File: src/rtl/instr_encoder.sv
// instr_encoder: turns symbolic instruction requests into 32-bit MIPS machine
// words and presents them one per output handshake at an auto-incrementing PC.
// The LI pseudo-op expands to one or two words depending on its immediate.
module instr_encoder #(
  parameter logic [31:0] BASE_ADDR = 32'h0000_3000
) (
  input  logic        clk,
  input  logic        reset,
  input  logic        in_valid,
  output logic        in_ready,
  input  logic [5:0]  in_op,
  input  logic [4:0]  in_rs,
  input  logic [4:0]  in_rt,
  input  logic [4:0]  in_rd,
  input  logic [31:0] in_imm,
  output logic        out_valid,
  input  logic        out_ready,
  output logic [31:0] out_instr,
  output logic [31:0] out_addr,
  output logic        err
);

  localparam logic [1:0] IDLE  = 2'd0;
  localparam logic [1:0] EMIT1 = 2'd1;
  localparam logic [1:0] EMIT2 = 2'd2;

  localparam logic [5:0] OP_NOP     = 6'd0;
  localparam logic [5:0] OP_ADD     = 6'd1;
  localparam logic [5:0] OP_SUB     = 6'd2;
  localparam logic [5:0] OP_AND     = 6'd3;
  localparam logic [5:0] OP_OR      = 6'd4;
  localparam logic [5:0] OP_SLT     = 6'd5;
  localparam logic [5:0] OP_SLTU    = 6'd6;
  localparam logic [5:0] OP_MULT    = 6'd7;
  localparam logic [5:0] OP_MULTU   = 6'd8;
  localparam logic [5:0] OP_DIV     = 6'd9;
  localparam logic [5:0] OP_DIVU    = 6'd10;
  localparam logic [5:0] OP_MFHI    = 6'd11;
  localparam logic [5:0] OP_MFLO    = 6'd12;
  localparam logic [5:0] OP_MTHI    = 6'd13;
  localparam logic [5:0] OP_MTLO    = 6'd14;
  localparam logic [5:0] OP_JR      = 6'd15;
  localparam logic [5:0] OP_SYSCALL = 6'd16;
  localparam logic [5:0] OP_MFC0    = 6'd17;
  localparam logic [5:0] OP_MTC0    = 6'd18;
  localparam logic [5:0] OP_ERET    = 6'd19;
  localparam logic [5:0] OP_ADDI    = 6'd20;
  localparam logic [5:0] OP_ANDI    = 6'd21;
  localparam logic [5:0] OP_ORI     = 6'd22;
  localparam logic [5:0] OP_LUI     = 6'd23;
  localparam logic [5:0] OP_LW      = 6'd24;
  localparam logic [5:0] OP_LH      = 6'd25;
  localparam logic [5:0] OP_LB      = 6'd26;
  localparam logic [5:0] OP_SW      = 6'd27;
  localparam logic [5:0] OP_SH      = 6'd28;
  localparam logic [5:0] OP_SB      = 6'd29;
  localparam logic [5:0] OP_BEQ     = 6'd30;
  localparam logic [5:0] OP_BNE     = 6'd31;
  localparam logic [5:0] OP_JAL     = 6'd32;
  localparam logic [5:0] OP_LI      = 6'd33;

  localparam logic [5:0] OPC_SPECIAL = 6'h00;
  localparam logic [5:0] OPC_COP0    = 6'h10;
  localparam logic [5:0] OPC_ORI     = 6'h0D;
  localparam logic [5:0] OPC_LUI     = 6'h0F;

  logic [1:0]  state;
  logic [31:0] pend_instr;
  logic        pend_two;

  logic        legal;
  logic        two_word;
  logic [31:0] word1;
  logic [31:0] word2;
  logic [15:0] imm_hi;
  logic [15:0] imm_lo;

  assign in_ready = (state == IDLE);
  assign imm_hi   = in_imm[31:16];
  assign imm_lo   = in_imm[15:0];

  // Encode the current request; unused fields and shamt are held at zero.
  always_comb begin
    legal    = 1'b1;
    two_word = 1'b0;
    word1    = '0;
    word2    = '0;
    case (in_op)
      OP_NOP:     word1 = '0;
      OP_ADD:     word1 = {OPC_SPECIAL, in_rs, in_rt, in_rd, 5'd0, 6'h20};
      OP_SUB:     word1 = {OPC_SPECIAL, in_rs, in_rt, in_rd, 5'd0, 6'h22};
      OP_AND:     word1 = {OPC_SPECIAL, in_rs, in_rt, in_rd, 5'd0, 6'h24};
      OP_OR:      word1 = {OPC_SPECIAL, in_rs, in_rt, in_rd, 5'd0, 6'h25};
      OP_SLT:     word1 = {OPC_SPECIAL, in_rs, in_rt, in_rd, 5'd0, 6'h2A};
      OP_SLTU:    word1 = {OPC_SPECIAL, in_rs, in_rt, in_rd, 5'd0, 6'h2B};
      OP_MULT:    word1 = {OPC_SPECIAL, in_rs, in_rt, 10'd0, 6'h18};
      OP_MULTU:   word1 = {OPC_SPECIAL, in_rs, in_rt, 10'd0, 6'h19};
      OP_DIV:     word1 = {OPC_SPECIAL, in_rs, in_rt, 10'd0, 6'h1A};
      OP_DIVU:    word1 = {OPC_SPECIAL, in_rs, in_rt, 10'd0, 6'h1B};
      OP_MFHI:    word1 = {OPC_SPECIAL, 10'd0, in_rd, 5'd0, 6'h10};
      OP_MFLO:    word1 = {OPC_SPECIAL, 10'd0, in_rd, 5'd0, 6'h12};
      OP_MTHI:    word1 = {OPC_SPECIAL, in_rs, 15'd0, 6'h11};
      OP_MTLO:    word1 = {OPC_SPECIAL, in_rs, 15'd0, 6'h13};
      OP_JR:      word1 = {OPC_SPECIAL, in_rs, 15'd0, 6'h08};
      OP_SYSCALL: word1 = 32'h0000_000C;
      OP_MFC0:    word1 = {OPC_COP0, 5'b00000, in_rt, in_rd, 11'd0};
      OP_MTC0:    word1 = {OPC_COP0, 5'b00100, in_rt, in_rd, 11'd0};
      OP_ERET:    word1 = 32'h4200_0018;
      OP_ADDI:    word1 = {6'h08, in_rs, in_rt, imm_lo};
      OP_ANDI:    word1 = {6'h0C, in_rs, in_rt, imm_lo};
      OP_ORI:     word1 = {OPC_ORI, in_rs, in_rt, imm_lo};
      OP_LUI:     word1 = {OPC_LUI, 5'd0, in_rt, imm_lo};
      OP_LW:      word1 = {6'h23, in_rs, in_rt, imm_lo};
      OP_LH:      word1 = {6'h21, in_rs, in_rt, imm_lo};
      OP_LB:      word1 = {6'h20, in_rs, in_rt, imm_lo};
      OP_SW:      word1 = {6'h2B, in_rs, in_rt, imm_lo};
      OP_SH:      word1 = {6'h29, in_rs, in_rt, imm_lo};
      OP_SB:      word1 = {6'h28, in_rs, in_rt, imm_lo};
      OP_BEQ:     word1 = {6'h04, in_rs, in_rt, imm_lo};
      OP_BNE:     word1 = {6'h05, in_rs, in_rt, imm_lo};
      OP_JAL:     word1 = {6'h03, in_imm[25:0]};
      OP_LI: begin
        // Small values need only ORI, low-half-zero values only LUI;
        // everything else is LUI followed by ORI into the same register.
        if (imm_hi == 16'd0) begin
          word1 = {OPC_ORI, 5'd0, in_rt, imm_lo};
        end else if (imm_lo == 16'd0) begin
          word1 = {OPC_LUI, 5'd0, in_rt, imm_hi};
        end else begin
          word1    = {OPC_LUI, 5'd0, in_rt, imm_hi};
          word2    = {OPC_ORI, in_rt, in_rt, imm_lo};
          two_word = 1'b1;
        end
      end
      default:    legal = 1'b0;
    endcase
  end

  // Request acceptance, output handshake sequencing and PC advance.
  always_ff @(posedge clk or negedge reset) begin
    if (!reset) begin
      state      <= IDLE;
      out_valid  <= 1'b0;
      out_instr  <= '0;
      out_addr   <= BASE_ADDR;
      err        <= 1'b0;
      pend_instr <= '0;
      pend_two   <= 1'b0;
    end else begin
      err <= 1'b0;
      case (state)
        IDLE: begin
          if (in_valid) begin
            if (legal) begin
              out_instr  <= word1;
              pend_instr <= word2;
              pend_two   <= two_word;
              out_valid  <= 1'b1;
              state      <= EMIT1;
            end else begin
              err <= 1'b1;
            end
          end
        end
        EMIT1: begin
          if (out_ready) begin
            out_addr <= out_addr + 32'd4;
            if (pend_two) begin
              out_instr <= pend_instr;
              state     <= EMIT2;
            end else begin
              out_valid <= 1'b0;
              state     <= IDLE;
            end
          end
        end
        EMIT2: begin
          if (out_ready) begin
            out_addr  <= out_addr + 32'd4;
            out_valid <= 1'b0;
            state     <= IDLE;
          end
        end
        default: begin
          out_valid <= 1'b0;
          state     <= IDLE;
        end
      endcase
    end
  end

endmodule

File: config.mk
export PLATFORM = ihp-sg13g2
export DESIGN_NAME = instr_encoder
export DESIGN_NICKNAME = d
export VERILOG_FILES = /design/src/rtl/instr_encoder.sv
export SDC_FILE = /design/constraint.sdc
export NUM_CORES = 1
export LEC_CHECK = 0
export BUFFER_PORTS_ARGS = -buffer_cell sg13g2_buf_2
export CORE_MARGIN = 22
export CORE_UTILIZATION = 45
export CTS_BUF_LIST = sg13g2_buf_4 sg13g2_buf_8
export CTS_CLUSTER_SIZE = 8
export DETAILED_ROUTE_END_ITERATION = 12
export HOLD_SLACK_MARGIN = 0.06
export PLACE_DENSITY_LB_ADDON = 0.08
export SLEW_MARGIN = 15
export SYNTH_ARGS = -nofsm -noshare
export SYNTH_HDL_FRONTEND = slang
export SYNTH_SLANG_ARGS = --single-unit
File: constraint.sdc
create_clock -name clk -period 4.52 [get_ports clk]
set_clock_uncertainty 0.15 [all_clocks]
set_input_delay 1.13 -clock clk [delete_from_list [all_inputs] [get_ports clk]]
set_output_delay 1.13 -clock clk [all_outputs]
set_load 0.1 [all_outputs]
File: ihp-sg13g2_excerpts/config.mk
# Excerpt of ihp-sg13g2/config.mk
# A value set with ?= is a default, which the design's own settings replace.
export DONT_USE_CELLS += \
sg13g2_lgcp_1 \
sg13g2_sighold \
sg13g2_slgcp_1 \
sg13g2_dfrbp_2
export MIN_ROUTING_LAYER    ?= Metal2
export MAX_ROUTING_LAYER    ?= Metal5
File: ihp-sg13g2_excerpts/tech.lef
# Excerpt of ihp-sg13g2/lef/sg13g2_tech.lef
LAYER Metal1
  TYPE ROUTING ;
  DIRECTION HORIZONTAL ;
  PITCH 0.42 ;
  WIDTH 0.16 ;
END Metal1
LAYER Metal2
  TYPE ROUTING ;
  DIRECTION VERTICAL ;
  PITCH 0.48 ;
  WIDTH 0.20 ;
END Metal2
LAYER Metal3
  TYPE ROUTING ;
  DIRECTION HORIZONTAL ;
  PITCH 0.42 ;
  WIDTH 0.20 ;
END Metal3
LAYER Metal4
  TYPE ROUTING ;
  DIRECTION VERTICAL ;
  PITCH 0.48 ;
  WIDTH 0.20 ;
END Metal4
LAYER Metal5
  TYPE ROUTING ;
  DIRECTION HORIZONTAL ;
  PITCH 0.42 ;
  WIDTH 0.20 ;
END Metal5
# Excerpt of ihp-sg13g2/lef/sg13g2_stdcell.lef
SITE CoreSite
  CLASS CORE ;
  SIZE 0.48 BY 3.78 ;
END CoreSite
File: ihp-sg13g2_excerpts/setRC.tcl
# Excerpt of ihp-sg13g2/setRC.tcl
# kohm/um and pF/um, for estimates until the routed wires are extracted.
set_layer_rc -layer Metal2 -resistance 2.53519E-03 -capacitance 1.69121E-04
set_layer_rc -layer Metal3 -resistance 1.54329E-03 -capacitance 1.82832E-04
set_layer_rc -layer Metal4 -resistance 6.31424E-04 -capacitance 1.66454E-04
set_layer_rc -layer Metal5 -resistance 6.84051E-04 -capacitance 8.57431E-05
set_wire_rc -signal -resistance 2.07259E-03 -capacitance 1.73072E-04
set_wire_rc -clock -resistance 2.48603E-03 -capacitance 1.44812E-04
File: ihp-sg13g2_excerpts/cells.lib
/* Excerpt of the cell library that the flow read, with its values unchanged. It holds, for a
   selection of cell families, the type with the most instances after synthesis of the first run. It
   also covers part of the worst setup path after layout of the first run. Delay tables are given
   for some arcs of that path, cut to the rows and columns near its slews and loads. Of an arc's
   conditions, only those that set its delay on the path are kept. The other tables are samples, cut
   to their first index points. Other cells, attributes and tables are omitted. */
/* ihp-sg13g2/lib/sg13g2_stdcell_typ_1p20V_25C.lib */
library (sg13g2_stdcell_typ_1p20V_25C) {
  delay_model : table_lookup;
  capacitive_load_unit (1,pf);
  leakage_power_unit : "1pW";
  time_unit : "1ns";
  voltage_unit : "1V";
  nom_temperature : 25;
  nom_voltage : 1.2;
  operating_conditions (sg13g2_stdcell_typ_1p20V_25C) {
    process : 1;
    temperature : 25;
    voltage : 1.2;
  }
  lu_table_template (TIMING_DELAY_7x7ds1) {
    variable_1 : input_net_transition;
    variable_2 : total_output_net_capacitance;
  }
  power_lut_template (passive_POWER_7x1ds1) {
    variable_1 : input_transition_time;
  }
  cell (sg13g2_a221oi_1) {
    area : 14.5152;
    pin (Y) {
      direction : "output";
      function : "!((A1*A2)+(B1*B2)+C1)";
      timing () {
        related_pin : "B1";
        timing_sense : negative_unate;
        timing_type : combinational;
        when : "(A1 * !A2 * B2 * !C1)";
        cell_fall (TIMING_DELAY_7x7ds1) {
          index_1 ("0.0966, 0.174");
          index_2 ("0.001, 0.0234, 0.039");
          values ( \
            "0.0772352, 0.182867, 0.247744", \
            "0.0973099, 0.22022, 0.288454" \
          );
        }
      }
    }
    pin (A1) {
      direction : "input";
      capacitance : 0.00296655;
    }
    pin (A2) {
      direction : "input";
      capacitance : 0.00300247;
    }
    pin (B1) {
      direction : "input";
      capacitance : 0.00292453;
    }
    pin (B2) {
      direction : "input";
      capacitance : 0.00302059;
    }
    pin (C1) {
      direction : "input";
      capacitance : 0.0028559;
    }
  }
  cell (sg13g2_buf_1) {
    area : 7.2576;
    pin (X) {
      direction : "output";
      function : "A";
      timing () {
        related_pin : "A";
        timing_sense : positive_unate;
        timing_type : combinational;
        cell_fall (TIMING_DELAY_7x7ds1) {
          index_1 ("0.0186, 0.0966, 0.174");
          index_2 ("0.0234, 0.039, 0.0648");
          values ( \
            "0.107891, 0.142774, 0.200168", \
            "0.142136, 0.177085, 0.234525", \
            "0.163464, 0.198522, 0.256115" \
          );
        }
      }
    }
    pin (A) {
      direction : "input";
      capacitance : 0.00226339;
    }
  }
  cell (sg13g2_dfrbpq_1) {
    area : 48.9888;
    cell_leakage_power : 510.516;
    pin (Q) {
      direction : "output";
      function : "IQ";
    }
    pin (CLK) {
      direction : "input";
      capacitance : 0.00276968;
      internal_power () {
        rise_power (passive_POWER_7x1ds1) {
          index_1 ("0.0186, 0.0966, 0.174");
          values ( \
            "0.0110468, 0.0106605, 0.0106869" \
          );
        }
      }
    }
    pin (D) {
      direction : "input";
      capacitance : 0.00141962;
    }
    pin (RESET_B) {
      direction : "input";
      capacitance : 0.00508666;
    }
    ff (IQ,IQN) {
      clear : "RESET_B'";
      clocked_on : "CLK";
      next_state : "D";
    }
  }
  cell (sg13g2_nand2_1) {
    area : 7.2576;
    cell_leakage_power : 81.2456;
    pin (Y) {
      direction : "output";
      function : "!(A*B)";
    }
    pin (A) {
      direction : "input";
      capacitance : 0.00288593;
    }
    pin (B) {
      direction : "input";
      capacitance : 0.00297812;
    }
  }
  cell (sg13g2_nand3_1) {
    area : 9.072;
    pin (Y) {
      direction : "output";
      function : "!(A*B*C)";
      timing () {
        related_pin : "C";
        timing_sense : negative_unate;
        timing_type : combinational;
        cell_fall (TIMING_DELAY_7x7ds1) {
          index_1 ("0.174, 0.3294");
          index_2 ("0.001, 0.0234");
          values ( \
            "0.099889, 0.250183", \
            "0.123249, 0.295429" \
          );
        }
      }
    }
    pin (A) {
      direction : "input";
      capacitance : 0.00287977;
    }
    pin (B) {
      direction : "input";
      capacitance : 0.00300949;
    }
    pin (C) {
      direction : "input";
      capacitance : 0.00297917;
    }
  }
  cell (sg13g2_nor4_1) {
    area : 10.8864;
    pin (Y) {
      direction : "output";
      function : "!(A+B+C+D)";
      timing () {
        related_pin : "D";
        timing_sense : negative_unate;
        timing_type : combinational;
        cell_rise (TIMING_DELAY_7x7ds1) {
          index_1 ("0.0186, 0.0966, 0.174");
          index_2 ("0.001, 0.0234, 0.039");
          values ( \
            "0.0712824, 0.340684, 0.524092", \
            "0.0957404, 0.36616, 0.550425", \
            "0.114737, 0.393262, 0.577371" \
          );
        }
      }
    }
    pin (A) {
      direction : "input";
      capacitance : 0.00298675;
    }
    pin (B) {
      direction : "input";
      capacitance : 0.003003;
    }
    pin (C) {
      direction : "input";
      capacitance : 0.00297233;
    }
    pin (D) {
      direction : "input";
      capacitance : 0.00283259;
    }
  }
  cell (sg13g2_o21ai_1) {
    area : 9.072;
    cell_leakage_power : 126.64;
    pin (Y) {
      direction : "output";
      function : "!((A1+A2)*B1)";
      timing () {
        related_pin : "A1";
        timing_sense : negative_unate;
        timing_type : combinational;
        cell_rise (TIMING_DELAY_7x7ds1) {
          index_1 ("0.0186, 0.0966");
          index_2 ("0.0234, 0.039, 0.0648");
          values ( \
            "0.223627, 0.330984, 0.508018", \
            "0.256032, 0.363672, 0.540956" \
          );
        }
      }
    }
    pin (A1) {
      direction : "input";
      capacitance : 0.00337155;
    }
    pin (A2) {
      direction : "input";
      capacitance : 0.0033406;
    }
    pin (B1) {
      direction : "input";
      capacitance : 0.00320963;
    }
  }
}
Word-level counts from Yosys, hierarchy flattened
Cells that the tools add are included.
Widths: inputs -> output; s select.
{"block": "totals", "ff_bits": 101, "input_bits": 57, "word_cells": 90}
{"block": "classes", "addsub": 1, "eq_ne": 41, "muxes": 29, "reduce_logical": 12}
{"cell": "$pmux 32 s33", "count": 1}
{"cell": "$mux 32", "count": 4}
{"cell": "$eq 6x5->1 const B", "count": 16}
{"cell": "$mux 30", "count": 3}
{"cell": "$pmux 32 s2", "count": 1}
{"cell": "$eq 6x4->1 const B", "count": 8}
{"cell": "$reduce_or 34->1", "count": 1}
{"cell": "$add 32x3->32 const B", "count": 1}
{"cell": "$logic_not 16->1", "count": 2}
{"cell": "$mux 28", "count": 1}
{"cell": "$eq 6x3->1 const B", "count": 4}
{"cell": "$eq 6x2->1 const B", "count": 2}
{"cell": "$eq 6x6->1 const B", "count": 2}
{"cell": "$mux 1", "count": 12}
{"cell": "$mux 2", "count": 5}
{"cell": "$ne 2x2->1 const B", "count": 5}
{"cell": "$reduce_and 5->1", "count": 2}
{"cell": "$eq 6x1->1 const B", "count": 1}
{"cell": "$logic_not 6->1", "count": 1}
{"cell": "$pmux 2 s3", "count": 1}
{"cell": "$reduce_and 4->1", "count": 1}
{"cell": "$pmux 1 s3", "count": 1}
{"cell": "$reduce_and 3->1", "count": 1}
{"cell": "$eq 2x1->1 const B", "count": 1}
{"cell": "other kinds (6)", "count": 6}

Logic depth before layout (Yosys ltp)
Gate-level depths: netlist of the first run.
{"block": "depth", "word_depth": 6, "depth_mapped": 9, "ltp_nobuf": 5}

Least setup slack after synthesis of the first run
No wires, ideal clock.
{"block": "synth_path", "path_kind": "input-to-reg", "startpoint": "input port out_ready", "endpoint": "register out_addr[22]", "setup_ns": 0.138, "arrival_ns": 2.062, "required_time_ns": 4.232, "setup_slack_ns": 2.171, "stages": 9, "path_buffers": 4, "path_cell_list": "buf_4 > and4_1 > and2_1 > buf_8 > and4_1 > buf_8 > buf_16 > nand3_1 > xnor2_1"}
{"block": "synth_between", "elab_chain_len": 1}
{"element": "from (decl)", "line_no": "17", "text": "input logic out_ready,"}
{"element": "$reduce_and 2->1 (no source line)"}
{"element": "to (signal assigned)", "line_no": "167", "text": "out_addr <= out_addr + 32'd4;"}
{"element": "to (signal assigned)", "line_no": "179", "text": "out_addr <= out_addr + 32'd4;"}
{"element": "to (decl)", "line_no": "19", "text": "output logic [31:0] out_addr,"}
Every way passes these cells.
A chain may end at the register's enable or synchronous reset.

Worst setup path after layout of the first run
{"block": "layout_path", "startpoint": "input port in_op[4]", "endpoint": "register out_instr[9]"}
{"block": "layout_between", "elab_chain_len": 5, "word_cells_on_any_way": 42, "cone_classes": "eq/ne: 34; mux: 5; reduce/logical: 3"}
{"element": "from (decl)", "line_no": "11", "text": "input logic [5:0] in_op,"}
{"element": "$eq 6x6->1 (tied with other cells)", "line_no": "88", "text": "case (in_op)"}
{"element": "$pmux 32 s33 / $reduce_or 34->1 (equally long branches)"}
{"element": "$mux 32 / $mux 1 (equally long branches)", "line_no": "154, 88"}
{"element": "$mux 32 / $ne 2x1->1 (equally long branches)"}
{"element": "$pmux 32 s2 / $reduce_and 5->1 (equally long branches)"}
{"element": "to (signal assigned)", "line_no": "155", "text": "out_instr <= word1;"}
{"element": "to (signal assigned)", "line_no": "169", "text": "out_instr <= pend_instr;"}
{"element": "to (decl)", "line_no": "18", "text": "output logic [31:0] out_instr,"}
Several ways; a longest one is shown, not always the timed one. The select of a mux whose other input is x is not followed.

Use of the excerpt's cells after synthesis of the first run
{"lib_cell": "dfrbpq_1", "count": 88, "total_area_um2": 4311.0}
{"lib_cell": "nand2_1", "count": 75, "total_area_um2": 544.3}
{"lib_cell": "o21ai_1", "count": 50, "total_area_um2": 453.6}
{"lib_cell": "nand3_1", "count": 35, "total_area_um2": 317.5}
{"lib_cell": "a221oi_1", "count": 19, "total_area_um2": 275.8}
{"lib_cell": "buf_1", "count": 12, "total_area_um2": 87.1}
{"lib_cell": "nor4_1", "count": 11, "total_area_um2": 119.8}
{"lib_cell": "types not in the excerpt (30)", "count": 267, "total_area_um2": 2938.6}
{"lib_cell": "all cells", "count": 557, "total_area_um2": 9047.7}

Slew, load and delay along the final worst setup path of the first run
With extracted wires. A load is pins plus wire; the timer also models wire resistance, so a delay can differ from the table's value at that load.
{"block": "layout_launch", "path_kind": "input-to-reg", "input_arrival_ns": 1.1300}
{"lib_cell": "buf_2", "pins": "A->X", "edge_in_out": "fall->fall", "input_wire_delay_ns": 0.0000, "in_slew_ns": 0.0001, "fanout": 3, "load_pF": 0.0105, "arc_delay_ns": 0.0651}
{"lib_cell": "buf_1", "pins": "A->X", "edge_in_out": "fall->fall", "input_wire_delay_ns": 0.0001, "in_slew_ns": 0.0279, "fanout": 8, "load_pF": 0.0327, "arc_delay_ns": 0.1325}
{"lib_cell": "buf_1", "pins": "A->X", "edge_in_out": "fall->fall", "input_wire_delay_ns": 0.0005, "in_slew_ns": 0.1067, "fanout": 8, "load_pF": 0.0353, "arc_delay_ns": 0.1713}
{"lib_cell": "nor4_1", "pins": "D->Y", "edge_in_out": "fall->rise", "input_wire_delay_ns": 0.0004, "in_slew_ns": 0.1150, "fanout": 2, "load_pF": 0.0066, "arc_delay_ns": 0.1684}
{"lib_cell": "nand3_1", "pins": "C->Y", "edge_in_out": "rise->fall", "input_wire_delay_ns": 0.0000, "in_slew_ns": 0.1800, "fanout": 1, "load_pF": 0.0045, "arc_delay_ns": 0.1243}
{"lib_cell": "o21ai_1", "pins": "A1->Y", "edge_in_out": "fall->rise", "input_wire_delay_ns": 0.0000, "in_slew_ns": 0.0745, "fanout": 6, "load_pF": 0.0264, "arc_delay_ns": 0.2676}
{"lib_cell": "buf_1", "pins": "A->X", "edge_in_out": "rise->rise", "input_wire_delay_ns": 0.0003, "in_slew_ns": 0.2974, "fanout": 5, "load_pF": 0.0256, "arc_delay_ns": 0.2019}
{"lib_cell": "buf_1", "pins": "A->X", "edge_in_out": "rise->rise", "input_wire_delay_ns": 0.0004, "in_slew_ns": 0.1118, "fanout": 7, "load_pF": 0.0352, "arc_delay_ns": 0.1862}
{"lib_cell": "a221oi_1", "pins": "B1->Y", "edge_in_out": "rise->fall", "input_wire_delay_ns": 0.0005, "in_slew_ns": 0.1493, "fanout": 1, "load_pF": 0.0053, "arc_delay_ns": 0.1136}
{"lib_cell": "nor3_1", "pins": "A->Y", "edge_in_out": "fall->rise", "input_wire_delay_ns": 0.0001, "in_slew_ns": 0.0928, "fanout": 1, "load_pF": 0.0020, "arc_delay_ns": 0.1100}
{"block": "layout_capture", "arrival_ns": 2.6734, "required_time_ns": 4.4714, "setup_slack_ns": 1.7980}

==> impl_metrics.csv, run 1 <==
group,metric,value,unit
status,status,"complete, but fails checks",
status,violations,"max-fanout violations",
global_routing,grt_pass1_vias,4757,
floorplanning,io_pins,124,
drt,drt-pass1-iter-count,4,
timing,tightest_slew,443,ps
synth,yosysWarnings,1,
critical_path,path_cells,"buf_2 -> buf_1 -> buf_1 -> nor4_1 -> nand3_1 -> o21ai_1 -> buf_1 -> buf_1 -> a221oi_1 -> nor3_1",
placed_design,dp_cells,683,
power,clkPwrFrac,21.7,%
power,p_int,0.00156,W
synth,ys_ff_latch,88,
critical_path,path_max_fanout,8,
critical_path,end_kind,"flop",
drt,ant_nets,0,
timing,fmax,367,MHz
synth,netlist_area,9050,µm²
floorplanning,std_cell_rows,37,
clocking,cts_buffer_depth,2,
clocking,cts_setup_buffers,0,
timing,tns,0,ps
clocking,clk_latency,230,ps
floorplanning,dieHeight,186,µm
drt,drtIter0Drc,298,
synth,synth_top_area_share,47.6,%
drt,via_count,4591,
finish,diodes,0,
clocking,ctsHoldBuffers,0,
timing,drv_fanout,1,
synth,postSynthCellCount,557,
critical_path,critPathSlowestCell,"o21ai_1",
global_routing,antenna_found_initial,0,
placed_design,routabilityCongestion,0.516,
power,p_sw,0.000664,W
drt,via_per_inst,6.48,
drt,wl,21.5,mm
clocking,postCtsResizedCells,0,
finish,nets,759,
job,drv_cap,0,
clocking,cts.root.buffer_cell,"buf_8",
finish,final_cell_count_no_fill,708,
timing,rsz0062_at_grt,"false",
finish,areaGrowthSynthToFinish,14.3,%
critical_path,crit_type,"in -> reg",
timing,setup_viol,0,
floorplanning,design.core.area,19800,µm²
synth,syn_area_per_cell,16.2,µm²
clocking,htreeDepth,4,
timing,period_minus_slack,2720,ps
drt,route.detailed.drc,0,
synth,netlist-cell-type-count,37,
worst_hold_path,hold_class,"reg -> reg",
clocking,clkSinkCount,88,
synth,yosys-top-cells-count,"dfrbpq_1 (88), nand2_1 (75), o21ai_1 (50)",
floorplanning,nWellTaps,0,
power,power.density,215,nW/µm²
global_routing,grt.overflow.total,0,
placed_design,dp_hpwl,17.6,mm
clocking,cts_buffers,17,
synth,yosys.area.top_type,"dfrbpq_1",
global_routing,grt_max_degree,17,
synth,synth.most_common_cell,"dfrbpq_1",
global_routing,grt_pass1_wl,32.8,mm
floorplanning,initial_utilization,45.7,%
timing,slew_violations,0,
clocking,cts_tree,"done",
floorplanning,die_area,34500,µm²
placed_design,port_buffers,121,
floorplanning,die-width,186,µm
power,p_leak,633,nW
finish,drive_gt1_share,20.8,%
critical_path,crit_path_frequent_cell,"buf_1",
global_routing,track_usage,8.51,%
critical_path,slowest_delay,270,ps
power,swShare,29.9,%
power,p_seq_share,54.3,%
power,ir_drop,4490,µV
critical_path,worst_ep_arrival_time,2670,ps
timing,finalCritPeriodShare,60.2,%
timing,max_slew_margin,82.4,%
clocking,clk_pin_slew,30,ps
power,p_comb_share,24.0,%
critical_path,critPathLaunchType,"primary input",
synth,seq_area_frac_synth,47.6,%
synth,synthFlopType,"dfrbpq_1",
critical_path,required,4470,ps
synth,synthTopCellsByArea,"dfrbpq_1 (48%), nand2_1 (6.0%), o21ai_1 (5.0%)",
drt,wire_per_inst,30.4,µm
timing,hold_violations,0,
finish,fill_cells,1187,
[worst max-delay path: cells and delay by family]
kind,cells,cell delay (ps)
AND/OR/NAND/NOR,3,400
buffers and inverters,5,760
AO/OA/AOI/OAI,2,380
[layout make-up]
class / instances / area (µm²) / share of cell area (%)
Clock buffer: 17 / 401 / 3.88
Clock inverter: 8 / 43.5 / 0.421
Inverter: 11 / 59.9 / 0.579
Multi-Input combinational cell: 407 / 4020 / 38.9
Sequential cell: 88 / 4310 / 41.7
Tie cell: 2 / 14.5 / 0.140
Timing Repair Buffer: 175 / 1490 / 14.4
[power groups by stage]
stage | registers, W | logic [W] | clock network, W
6_report | 0.00121 | 0.000533 | 0.000482
5_1_grt | 0.00121 | 0.000562 | 0.000518
4_1_cts | 0.00121 | 0.000540 | 0.000491
3_5_place_dp | 0.00122 | 0.000538 | 0
3_3_place_gp | 0.00122 | 0.000538 | 0
2_1_floorplan | 0.00149 | 0.000125 | 0
[worst paths after layout]
check	from	cells after the start	to	slack [ps]
min in group asynchronous	reset	1	out_instr[2]	970
hold / removal	out_addr[31]	1	out_addr[31]	130
max in group asynchronous	reset	5	err	2360
setup / recovery	in_op[4]	10	out_instr[9]	1800
hold reg to reg	out_addr[31]	1	out_addr[31]	130
setup reg to reg	state[0]	7	out_instr[12]	2760
[logic make-up after synthesis]
logic type | count (synthesis) | synth area share [%]
compound gates | 116 | 13.5
xor+xnor | 32 | 5.13
simple gates | 258 | 25.6
buf+inv | 61 | 7.80
mux | 1 | 0.201
flops | 88 | 47.6
other cells | 1 | 0.0802
[flip-flops by register name, summed over array words and instances (netlist names)]
signal	count
err	1
out_valid	1
state	2
pend_instr	21
pend_two	1
out_addr	30
out_instr	32
[cell usage in the layout (no fill, tap or decap), drive strengths merged]
cell type  instances
buf              192
dfrbpq            88
nand2             78
o21ai             50
nor2              36
nand3             35
xnor2             27
a22oi             20
inv               19
a221oi            19
a21oi             19
nor3              19
nand2b            18
nand4             16
nor4              12
and2              11
nor2b              9
and3               8
a21o               8
and4               5
xor2               5
or2                4
or4                3
nand3b             2
or3                2
tielo              2
mux2               1
[per-stage QoR]
| step | setup slack, ps | power, W | utilization (%) | hold slack (ps) | instance area [µm²] |
|---|---|---|---|---|---|
| 2_1_floorplan | 2170 | 0.00162 | - | 110 | 9060 |
| 3_3_place_gp | 1660 | 0.00175 | 50.0 | 119 | 9900 |
| 3_5_place_dp | 1610 | 0.00176 | 50.0 | 123 | 9900 |
| 4_1_cts | 1850 | 0.00224 | 52.2 | 132 | 10300 |
| 5_1_grt | 1690 | 0.00229 | 52.2 | 151 | 10300 |
| 6_report | 1800 | 0.00222 | 52.2 | 130 | 10300 |
[routing by layer]
layer | vias up | track usage, % | routed length (µm)
Metal4 | 2 | 0.479 | 1030
Metal3 | 148 | 12.3 | 8850
Metal2 | 2119 | 22.6 | 11600
Metal5 | - | 0 | 16
Metal1 | 2322 | - | -
(Power assumes the default switching activity.)
==> inputs of run 2 (changes only) <==
- clock period: 4.52 -> 2.2 ns (I/O delays scaled with it)
==> run 2 against run 1 <==
Effect of this change:
- the run still ends with max-fanout violations unresolved
- first-iteration DRC count down 12%
- final area rose by 0.79%
- sequential share of layout area is 0.33 points lower
- flip-flop and latch count unchanged
- core utilization is 0.41 points higher
- die area unchanged
- clock power increased by 110%
- critical endpoint is now out_instr[12]
- largest cell class unchanged
- highest routed layer is now Metal4
==> impl_metrics.csv, run 2 (synthesis results as in run 1) <==
group,metric,value,unit
status,status,"complete, but fails checks",
status,violations,"max-fanout violations",
clocking,ctsHoldBuffers,0,
drt,route.detailed.drc,0,
timing,setup_viol,0,
finish,seqCellArea,4310,µm²
clocking,clk_pin_slew,30,ps
placed_design,preCtsSetupSlack,103,ps
timing,slew_violations,0,
clocking,cts.root.buffer_cell,"buf_8",
critical_path,ff2ff_setup_slack,510,ps
timing,setup_ws,357,ps
clocking,clkSinkCount,88,
critical_path,crit_type,"in -> reg",
worst_hold_path,min_to,"out_addr[13]",
drt,drt-metal2-wl,11.6,mm
drt,wl,21.4,mm
clocking,cts_buffers,17,
placed_design,dp_hpwl,17.5,mm
clocking,postCtsResizedCells,0,
drt,route.metal3.wl,8.85,mm
drt,drt-pass1-iter-count,4,
global_routing,grt.overflow.total,0,
finish,largest_reg_flops,32,
clocking,cts_setup_buffers,0,
floorplanning,initial_utilization,45.7,%
power,clkPwrFrac,21.9,%
finish,top_register,"out_instr",
drt,via_count,4539,
power,p_int,0.00320,W
floorplanning,dieHeight,186,µm
timing,tns,0,ps
finish,diodes,0,
drt,drtIter0Drc,261,
power,swShare,30.0,%
critical_path,critPathLaunchType,"primary input",
timing,rsz0062_at_grt,"false",
worst_hold_path,hold_path_startpoint,"out_addr[13]",
job,drv_cap,0,
drt,wire_per_inst,29.9,µm
timing,fmax,543,MHz
finish,final_common_cell,"buf_2",
placed_design,port_buffers,121,
power,p_comb_share,24.0,%
timing,tightest_slew,332,ps
critical_path,worst_ep_arrival_time,1800,ps
power,ir_drop,14300,µV
floorplanning,die-width,186,µm
finish,nets,769,
timing,max_slew_margin,86.7,%
drt,via_per_inst,6.32,
floorplanning,std_cell_rows,37,
floorplanning,io_pins,124,
global_routing,antenna_found_initial,0,
critical_path,r2r_start,"state[1]",
critical_path,worstRegToRegCells,6,
drt,wl_metal4,973,µm
placed_design,routabilityCongestion,0.517,
global_routing,grt_pass1_vias,4718,
critical_path,reg2reg_to,"out_addr[28]",
timing,finalCritPeriodShare,83.8,%
finish,drive_gt1_share,21.2,%
global_routing,grt_max_degree,17,
floorplanning,design.core.area,19800,µm²
worst_hold_path,hold_class,"reg -> reg",
finish,reg_top3,"out_instr: 32 flops, out_addr: 30 flops, pend_instr: 21 flops",
worst_hold_path,hold_depth,1,
clocking,clk_latency,230,ps
power,power.density,439,nW/µm²
power,p_sw,0.00137,W
floorplanning,nWellTaps,0,
clocking,htreeDepth,4,
timing,drv_fanout,1,
power,p_seq_share,54.2,%
clocking,cts_tree,"done",
floorplanning,die_area,34500,µm²
finish,multi_input_area,4020,µm²
power,p_leak,633,nW
finish,fill_cells,1167,
global_routing,track_usage,8.40,%
drt,ant_nets,0,
critical_path,end_kind,"flop",
timing,hold_violations,0,
critical_path,required,2150,ps
finish,areaGrowthSynthToFinish,15.2,%
finish,final_cell_mix,"buf_2 (126), dfrbpq_1 (88), nand2_1 (75)",
critical_path,path_max_fanout,8,
clocking,cts_buffer_depth,2,
global_routing,grt_pass1_wl,32.6,mm
timing,period_minus_slack,1840,ps
[run 2: area by class of cell]
| type | count | area share (%) |
|---|---|---|
| sequential | 88 | 41.4 |
| inverter | 11 | 0.574 |
| tie | 2 | 0.139 |
| clock inverter | 8 | 0.418 |
| timing repair buffer | 185 | 15.1 |
| clock buffer | 17 | 3.85 |
| multi-input combinational | 407 | 38.6 |
[run 2: power by group through the flow]
stage,clock network [W],logic [W],registers (W)
after detailed placement,0,0.00111,0.00250
after global routing,0.00107,0.00116,0.00250
after floorplan,0,0.000256,0.00307
after CTS,0.00102,0.00111,0.00248
after global placement,0,0.00110,0.00250
final,0.00100,0.00110,0.00248
[run 2: stage by stage]
step	power [W]	cells	util (%)	hold WS, ps	cell area, µm²
floorplan	0.00332	558	-	110	9060
global placement	0.00360	693	50.4	121	9980
detailed placement	0.00361	693	50.4	125	9980
CTS	0.00461	718	52.6	136	10400
global route	0.00473	718	52.6	145	10400
finish	0.00458	718	52.6	131	10400
[run 2: worst max-delay path, stage by stage]
cell	delay, ps
buf_2	80
nor4_1	210
nand4_1	260
o21ai_1	200
buf_1	210
buf_1	140
nand2_1	60
a21oi_1	80
[run 2: per-layer routing]
metal   part of all wire (%)  vias to the layer above  global-route usage, %
Metal3                    41                      131                   12.1
Metal4                   4.5                        0                  0.306
Metal2                    54                     2066                   22.5
Metal5                     0                        -                      0
Metal1                     -                     2342                      -
[run 2: worst max path at each step]
stage               startpoint       endpoint  slack (ps)  cells past startpoint
detailed placement  in_imm[24]  out_instr[15]         100                      8
floorplan             state[0]   out_instr[5]         250                      8
CTS                 in_imm[24]  out_instr[15]         350                      8
finish              in_imm[24]  out_instr[12]         360                      8
global route        in_imm[24]  out_instr[15]         220                      8
global placement    in_imm[28]  out_instr[12]         170                      8
==> inputs of run 3 (changes only) <==
- ABC_AREA: default -> 1
- clock period: 2.2 -> 1.86 ns (I/O delays scaled with it)
==> run 3 against run 2 <==
Effect of this change:
- the run ends with max-fanout violations, negative setup slack unresolved
- cell count is 15% higher
- first-iteration DRC count is 1.9% lower
- core utilization is 9.0 points higher
- register-to-register slack worse by 660 ps
- clock power is 20% higher
- wire length is 3.1% lower
- power is 62% higher
- clock-buffer cell count stayed put
- combinational power grew to 2.7 times the previous value
- worst setup slack worse by 510 ps
- area after synthesis is 8.7% lower
- critical endpoint is now out_addr[31]
- largest cell class unchanged
- highest routed layer is now Metal5
==> impl_metrics.csv, run 3 <==
group,metric,value,unit
status,status,"complete, but fails checks",
status,violations,"max-fanout violations, negative setup slack",
drt,wire_per_inst,25.1,µm
drt,top_layer_used,"Metal5",
clocking,cts.root.buffer_cell,"buf_4",
clocking,cts_buffer_depth,2,
drt,drtIter0Drc,256,
global_routing,grt.overflow.total,0,
synth,synth.most_common_cell,"dfrbpq_1",
finish,reg_top3,"out_instr: 32 flops, out_addr: 30 flops, pend_instr: 21 flops",
clocking,clk_latency,330,ps
synth,netlist-cell-type-count,26,
timing,slew_violations,0,
critical_path,critPathCapture,"out_addr[31]",
global_routing,grt_pass1_wl,31.5,mm
critical_path,worst_ep_arrival_time,2070,ps
synth,seq_area_frac_synth,52.2,%
floorplanning,dieHeight,179,µm
finish,largest_reg_flops,32,
power,power.density,671,nW/µm²
critical_path,critPathLaunchType,"flop",
drt,via_count,4614,
synth,synthTopCellsByArea,"dfrbpq_1 (52%), o21ai_1 (7.0%), nand2_1 (5.2%)",
floorplanning,initial_utilization,46.1,%
drt,route.detailed.drc,0,
placed_design,routabilityCongestion,0.518,
synth,yosys-top-cells-count,"dfrbpq_1 (88), inv_1 (74), o21ai_1 (64)",
clocking,cts_tree,"done",
critical_path,crit_type,"reg -> reg",
timing,setup_ws,-149,ps
timing,hold_ws,140,ps
global_routing,grt_max_degree,17,
power,ir_drop,30300,µV
synth,postSynthCellCount,548,
synth,ys_ff_latch,88,
timing,fmax,498,MHz
finish,diodes,0,
finish,drive_gt1_share,25.0,%
floorplanning,std_cell_rows,35,
clocking,clkSinkCount,88,
drt,drt-metal2-wl,11.1,mm
finish,top_register,"out_instr",
global_routing,antenna_found_initial,0,
critical_path,path_max_fanout,3,
placed_design,dp_cells,784,
critical_path,ff2ff_setup_slack,-150,ps
drt,via_per_inst,5.58,
timing,rsz0062_at_grt,"true",
critical_path,worstRegToRegCells,15,
timing,drv_fanout,1,
floorplanning,die-width,179,µm
drt,ant_nets,0,
finish,nets,871,
worst_hold_path,hold_class,"reg -> reg",
timing,period_minus_slack,2010,ps
global_routing,track_usage,8.78,%
timing,finalCritPeriodShare,108,%
critical_path,crit_start,"state[1]",
timing,max_slew_margin,89.9,%
floorplanning,design.core.area,17900,µm²
timing,setup_viol,13,
drt,wl_metal4,772,µm
finish,final_cell_count_no_fill,827,
synth,yosys.area.top_type,"dfrbpq_1",
finish,final_common_cell,"buf_2",
clocking,clk_pin_slew,40,ps
drt,route.metal3.wl,8.87,mm
clocking,cts_buffers,17,
finish,utilization,61.7,%
timing,tightest_slew,253,ps
synth,synth_top_area_share,52.2,%
finish,areaGrowthSynthToFinish,33.7,%
floorplanning,die_area,32200,µm²
synth,yosysWarnings,1,
critical_path,end_kind,"flop",
floorplanning,nWellTaps,0,
synth,netlist_area,8260,µm²
clocking,ctsHoldBuffers,0,
clocking,htreeDepth,4,
finish,finalInstanceArea,11000,µm²
synth,syn_area_per_cell,15.1,µm²
job,drv_cap,0,
critical_path,required,1920,ps
critical_path,r2r_start,"state[1]",
placed_design,placed_area,10400,µm²
critical_path,reg2reg_to,"out_addr[31]",
finish,fill_cells,987,
synth,synthFlopType,"dfrbpq_1",
placed_design,dp_hpwl,17.1,mm
floorplanning,io_pins,124,
drt,wl,20.8,mm
drt,drt-pass1-iter-count,4,
placed_design,port_buffers,121,
global_routing,grt_pass1_vias,4762,
power,p_leak,488,nW
finish,final_cell_mix,"buf_2 (142), buf_1 (112), inv_1 (84)",
timing,hold_violations,0,
==> run 3: changes by cell type in the layout (fill, tap and decap cells not counted), sizes merged, moves of 12 or more <==
cell / before / now
nand2b: 18 / 4
o21ai: 50 / 64
inv: 19 / 90
buf: 202 / 287
xnor2: 27 / 10
nor2b: 9 / 27
a221oi: 19 / 7
a21oi: 19 / 34
nand2: 78 / 59
==> run 3: area by class of cell <==
| cell class | count | area [µm²] | area share [%] |
|---|---|---|---|
| flip-flops and latches | 88 | 4320 | 39.1 |
| multi-input cells | 360 | 3410 | 30.8 |
| repair buffers | 270 | 2400 | 21.7 |
| inverters | 75 | 434 | 3.93 |
| clock buffers | 17 | 392 | 3.55 |
| clock inverters | 15 | 81.6 | 0.739 |
| tie cells | 2 | 14.5 | 0.131 |
==> run 3: per-layer routing <==
layer   track usage (%)  vias up
Metal5                0        -
Metal1                -     2455
Metal3             13.5      110
Metal4            0.444        2
Metal2             22.3     2047
==> run 3: cell families (layout without fill, tap and decap cells) <==
kind of cell              count (synthesis)  in the layout  synth area share, %
AOI/OAI and AO/OA                       117            117                 13.6
xor gates and xnor gates                 19             19                 3.34
buffers and inverters                    99            377                 7.09
DFF                                      88             88                 52.2
other                                     1              2               0.0879
and+or+nand+nor                         224            224                 23.7
==> run 3: how the worst min path moves through the flow <==
stage,to,cells past startpoint,from
final,out_instr[9],2,out_instr[9]
after CTS,err,3,in_valid
after floorplan,pend_instr[21],2,pend_instr[21]
after detailed placement,pend_instr[23],2,pend_instr[23]
after global placement,pend_instr[25],2,pend_instr[25]
after global routing,err,3,in_valid
==> run 3: through the flow <==
step                worst slack, ps  power, W  TNS [ps]
floorplan                      -686   0.00528    -10010
global placement               -338   0.00614     -5220
detailed placement             -410   0.00616     -7220
CTS                            -120   0.00744     -1610
global route                   -330   0.00775     -3290
finish                         -149   0.00741     -1320
==> run 3: power breakdown <==
group / switching, W / internal, W
combinational: 0.00213 / 0.000850
clock: 0.000524 / 0.000673
sequential: 0.000122 / 0.00311
==> run 3: critical path, cell delays in order (launching register included) <==
cell and delay [ps]:
dfrbpq_2 190, xnor2_1 120, nor2b_2 80, nand4_1 90, buf_2 100, nor3_2 80, nand3_1 150, nor3_2 100
nand3_1 160, nor3_2 110, nand3_1 90, buf_4 100, nor3_2 110, buf_1 110, nand4_1 90, nand2_1 50
==> run 3: timing repair <==
item / 4_1_cts / 5_1_grt
endpoints found under the setup margin: 11 / 71
pin swaps: 2 / 4
setup buffers: 13 / 4
endpoints found under the hold margin: 0 / 0
resized for setup: 6 / 8
